File: src/rtl/fetch_pc_predict.sv
// Fetch PC register with a direct-mapped BTB and 2-bit saturating counters.
// Produces a same-cycle prediction for fetch_pc and accepts resolved-branch updates.
module fetch_pc_predict #(
  parameter int                    WordSize = 32,
  parameter int                    Entries  = 16,
  parameter logic [WordSize-1:0]   ResetPC  = '0
) (
  input  logic                clk,
  input  logic                rstn,
  input  logic                stall,
  input  logic                redirect,
  input  logic [WordSize-1:0] redirect_pc,
  input  logic                upd_valid,
  input  logic [WordSize-1:0] upd_pc,
  input  logic                upd_taken,
  input  logic [WordSize-1:0] upd_target,
  output logic [WordSize-1:0] fetch_pc,
  output logic                pred_taken,
  output logic [WordSize-1:0] pred_pc
);

  localparam int IW = $clog2(Entries);
  localparam int TW = WordSize - IW - 2;

  function automatic logic [1:0] ctr_inc(input logic [1:0] c);
    return (c == 2'd3) ? 2'd3 : c + 2'd1;
  endfunction

  function automatic logic [1:0] ctr_dec(input logic [1:0] c);
    return (c == 2'd0) ? 2'd0 : c - 2'd1;
  endfunction

  logic [Entries-1:0]  valid_q;
  logic [TW-1:0]       tag_q    [Entries];
  logic [WordSize-1:0] target_q [Entries];
  logic [1:0]          ctr_q    [Entries];

  logic [IW-1:0]       lk_idx;
  logic [TW-1:0]       lk_tag;
  logic                lk_hit;
  logic [WordSize-1:0] pc_plus4;

  logic [IW-1:0]       up_idx;
  logic [TW-1:0]       up_tag;
  logic                up_hit;

  // Byte-offset bits carry no information for word-aligned instructions.
  logic                unused_lsbs;
  assign unused_lsbs = ^{fetch_pc[1:0], upd_pc[1:0]};

  // Lookup stage: zero-cycle prediction from the registered fetch PC.
  assign lk_idx     = fetch_pc[IW+1:2];
  assign lk_tag     = fetch_pc[WordSize-1:IW+2];
  assign lk_hit     = valid_q[lk_idx] && (tag_q[lk_idx] == lk_tag);
  assign pc_plus4   = fetch_pc + WordSize'(4);
  assign pred_taken = lk_hit && ctr_q[lk_idx][1];
  assign pred_pc    = pred_taken ? target_q[lk_idx] : pc_plus4;

  assign up_idx = upd_pc[IW+1:2];
  assign up_tag = upd_pc[WordSize-1:IW+2];
  assign up_hit = valid_q[up_idx] && (tag_q[up_idx] == up_tag);

  // Fetch PC register: redirect outranks stall.
  always_ff @(posedge clk or negedge rstn) begin
    if (!rstn) begin
      fetch_pc <= ResetPC;
    end else if (redirect) begin
      fetch_pc <= redirect_pc;
    end else if (!stall) begin
      fetch_pc <= pred_pc;
    end
  end

  // BTB update stage: new contents become visible to lookup on the next cycle.
  always_ff @(posedge clk or negedge rstn) begin
    if (!rstn) begin
      valid_q <= '0;
      for (int i = 0; i < Entries; i++) begin
        tag_q[i]    <= '0;
        target_q[i] <= '0;
        ctr_q[i]    <= 2'd0;
      end
    end else if (upd_valid) begin
      if (up_hit) begin
        if (upd_taken) begin
          ctr_q[up_idx]    <= ctr_inc(ctr_q[up_idx]);
          target_q[up_idx] <= upd_target;
        end else begin
          ctr_q[up_idx]    <= ctr_dec(ctr_q[up_idx]);
        end
      end else if (upd_taken) begin
        valid_q[up_idx]  <= 1'b1;
        tag_q[up_idx]    <= up_tag;
        target_q[up_idx] <= upd_target;
        ctr_q[up_idx]    <= 2'd2;
      end
    end
  end

endmodule

File: config.mk
export PLATFORM = ihp-sg13g2
export DESIGN_NAME = fetch_pc_predict
export DESIGN_NICKNAME = d
export VERILOG_FILES = /design/src/rtl/fetch_pc_predict.sv
export SDC_FILE = /design/constraint.sdc
export NUM_CORES = 2
export LEC_CHECK = 0
export BUFFER_PORTS_ARGS = -buffer_cell sg13g2_buf_2
export CAP_MARGIN = 20
export CORE_ASPECT_RATIO = 1.2
export CORE_MARGIN = 20
export CORE_UTILIZATION = 51
export DETAILED_ROUTE_END_ITERATION = 10
export PLACE_DENSITY_LB_ADDON = 0.15
export SLEW_MARGIN = 20
export SYNTH_ARGS = -nofsm -noshare
export SYNTH_HDL_FRONTEND = slang
export SYNTH_SLANG_ARGS = --single-unit
File: constraint.sdc
create_clock -name clk -period 2.9 [get_ports clk]
set_input_delay 0.58 -clock clk [delete_from_list [all_inputs] [get_ports clk]]
set_output_delay 0.58 -clock clk [all_outputs]
set_load 0.005 [all_outputs]
==> results.sh <==
export IMPL_arrival_ps=2890
export IMPL_drtIter0Drc=2040
export IMPL_reg2reg_depth=16
export IMPL_crit_type="flop to primary output"
export IMPL_area_delta_synth_final_pct=16.83
export IMPL_drcViolationCount=0
export IMPL_taps=0
export IMPL_crit_chain="buf_8 > buf_16 > mux4_1 > mux2_1 > mux2_2 > xnor2_1 > and4_1 > nand4_1 > buf_1 > or4_1 > buf_8 > buf_16 > buf_1 > a21oi_2 > buf_8"
export IMPL_cap_violations=0
export IMPL_r2r_slack_ps=-40
export IMPL_relSlewSlack_pct=76.00
export IMPL_path_buf_inv=7
export IMPL_numCtsBuffers=175
export IMPL_antenna_found_initial=3
export IMPL_start_util_pct=51.56
export IMPL_outcome="complete, but fails checks"
export IMPL_clk_path_buf_depth=4
export IMPL_clkLatencyLatePin_ps=410
export IMPL_wl_per_cell_um=51.53
export IMPL_path_clk_slew_ps=30
export IMPL_gp_congestion=0.5552
export IMPL_hold_path_class="flop to flop"
export IMPL_fin_worst_skew_ps=11.93
export IMPL_dpl_hpwl_mm=171.8
export IMPL_setup_worst_path_start="fetch_pc[3]"
export IMPL_place_inst=4143
export IMPL_rows=124
export IMPL_rsz0062_at_grt="true"
export IMPL_cts_htree_levels=5
export IMPL_drive_gt1_share_pct=18.31
export IMPL_final_util_pct=60.23
export IMPL_yosysWarningCount=1
export IMPL_path_common_cell="buf_8"
export IMPL_crit_path_end_kind="primary output"
export IMPL_setup_violations=37
export IMPL_r2r_end="fetch_pc[13]"
export IMPL_grt_max_degree=17
export IMPL_cts_hold_buf=0
export IMPL_cellPowerDensity_mw_per_mm2=385.7
export IMPL_final_common_cell="mux2_1"
export IMPL_drv_fanout=1
export IMPL_grt_pass1_wl_mm=320.2
export IMPL_syn_inst=3521
export IMPL_cp_required_ps=2320
export IMPL_syn_area_mm2=0.09511
export IMPL_portBuffers=164
export IMPL_cts_sink_count=1008
export IMPL_final_cell_count_no_fill=4359
export IMPL_syn_area_per_cell_um2=27.01
export IMPL_final_nets=4461
export IMPL_worst_slew_pin_slew_ps=601.7
export IMPL_reg2reg_from="fetch_pc[3]"
export IMPL_crit_fanout=4
export IMPL_antenna_left=0
export IMPL_fin_setup_tns_ps=-14800
export IMPL_period_needed_ps=3470
export IMPL_slew_violations=0
export IMPL_viasPerCell=7.768
export IMPL_drt_pass1_iterations=7
export IMPL_overflow=0
export IMPL_violations="fanout limit, setup timing"
export IMPL_chipHeight_um=513.1
export IMPL_ys_ff_latch=1008
export IMPL_worst_path_stages=15
export IMPL_yosysSeqAreaShare_pct=51.92
export IMPL_start_kind="flop"
export IMPL_root_buffer="buf_16"
export IMPL_layout_common_cells="mux2_1, dfrbpq_1, buf_1, mux4_1, buf_2"
export IMPL_die_area_mm2=0.2228
export IMPL_hold_violations=0
export IMPL_layout_setup_ws_ps=-569.7
export IMPL_cts_tree="done"
export IMPL_syn_nets=3623
export IMPL_crit_path_max_incr_delay_ps=270
export IMPL_antenna_cells=0
export IMPL_grt_pass1_vias=36140
export IMPL_irDropWorstVdd_mv=5.943
export IMPL_cpMaxStageDelayCell="and4_1"
export IMPL_ios=167
export IMPL_die_x_um=434.2
export IMPL_synth_cell_types=39
export IMPL_route_final_wire_length_mm=224.6
export IMPL_grt_usage_pct=12.75
export IMPL_preCtsSetupSlack_ps=-371.0
export IMPL_via_count=33860
export IMPL_timing_final_crit_share_pct=119.6
export IMPL_max_freq_mhz=288.2
export IMPL_whs_ps=313.9
export IMPL_core_area_mm2=0.1845
export IMPL_crit_path_end="pred_pc[13]"
export IMPL_p_leak_nw=5607
export IMPL_cpLargestDelayFamily="buffers and inverters"
-- per-layer routing --
| metal | GRT usage, % | routed length (um) |
|---|---|---|
| Metal3 | 20.63 | 101100 |
| Metal5 | 0.01969 | 176 |
| Metal2 | 30.90 | 116200 |
| Metal4 | 0.4152 | 7197 |
-- Yosys cell counts --
library cell	instances	area, um2
or4_1	5	72.58
mux2_2	1	19.96
nor2_2	1	10.89
mux2_1	1050	19050
and4_1	4	58.06
nor2b_1	7	63.50
nand2b_1	19	172.4
and2_1	46	417.3
nand2b_2	2	29.03
o21ai_1	32	290.3
nor3_2	4	65.32
a221oi_1	21	304.8
nand2_1	64	464.5
dfrbpq_1	1008	49380
nor3_1	24	217.7
and3_1	12	152.4
inv_2	2	14.52
buf_1	243	1764
a21oi_1	41	372.0
buf_2	67	607.8
xor2_1	5	72.58
or2_1	24	217.7
a21o_1	22	279.4
nor2b_2	2	25.40
nand3_1	17	154.2
nor4_2	6	130.6
buf_16	18	816.5
inv_1	58	315.7
a22oi_1	25	271.2
buf_4	62	899.9
buf_8	37	872.7
xnor2_1	68	987.0
inv_4	1	10.89
nand4_1	25	272.2
nor4_1	10	108.9
mux4_1	407	15510
nor2_1	71	515.3
or3_1	6	76.20
nand3b_1	4	50.80
-- through the flow --
| stage | cell area [um2] | power (mW) |
|---|---|---|
| global route | 111100 | 43.88 |
| detailed placement | 101700 | 29.44 |
| global placement | 101700 | 29.20 |
| floorplan | 95110 | 27.28 |
| CTS | 110800 | 42.73 |
| finish | 111100 | 42.86 |
-- cells by family (layout without fill, tap and decap cells) --
logic type / count (synthesis) / in the layout / share of synthesized area [%]
xor gates and xnor gates: 73 / 73 / 1.114
muxes: 1458 / 1458 / 36.36
buffers and inverters: 488 / 1326 / 5.574
DFF: 1008 / 1008 / 51.92
and+or+nand+nor: 353 / 353 / 3.443
AOI/OAI and AO/OA: 141 / 141 / 1.596
-- flip-flops by register name, summed over array words and instances (netlist names) --
signal    cells
ctr_q        32
valid_q      16
fetch_pc     32
tag_q       416
target_q    512
-- worst reg2reg max path, stage delays in order, from the launching register on --
cell and delay, ps:
dfrbpq_2 260, buf_8 130, buf_16 80, mux4_1 220, mux2_1 140, mux2_2 190
xnor2_1 190, and4_1 270, nand4_1 190, buf_1 120, nor4_2 210, buf_2 170
buf_8 90, mux2_1 150, a221oi_1 180, buf_2 150, a21o_1 80
-- cell type report --
class / instances / area (um2)
Timing Repair Buffer: 1088 / 12750
Clock buffer: 177 / 8029
Sequential cell: 1008 / 49380
Multi-Input combinational cell: 2025 / 40620
Fill cell: 8331 / 73370
Inverter: 61 / 342.9
-- timing repair --
action,4_1_cts,5_1_grt
setup endpoints to repair,37,72
pin swaps,30,27
setup buffers,53,19
hold endpoints to repair,0,0
gates resized for setup,94,40
-- where the power goes --
part / switching, mW / internal (mW) / total, mW
logic: 2.44 / 3.68 / 6.12
registers: 1.21 / 22.2 / 23.4
clock network: 4.43 / 8.88 / 13.3
total: 8.08 / 34.8 / 42.9
-- worst min-delay path by stage --
stage,to,startpoint,slack [ps],cells past startpoint
global placement,target_q[355],target_q[355],310,1
floorplan,valid_q[13],valid_q[13],300,1
detailed placement,target_q[78],target_q[78],310,1
CTS,fetch_pc[0],redirect_pc[0],240,3
finish,target_q[147],target_q[147],310,1
global route,fetch_pc[0],redirect_pc[0],260,3
(Power assumes the default switching activity.)
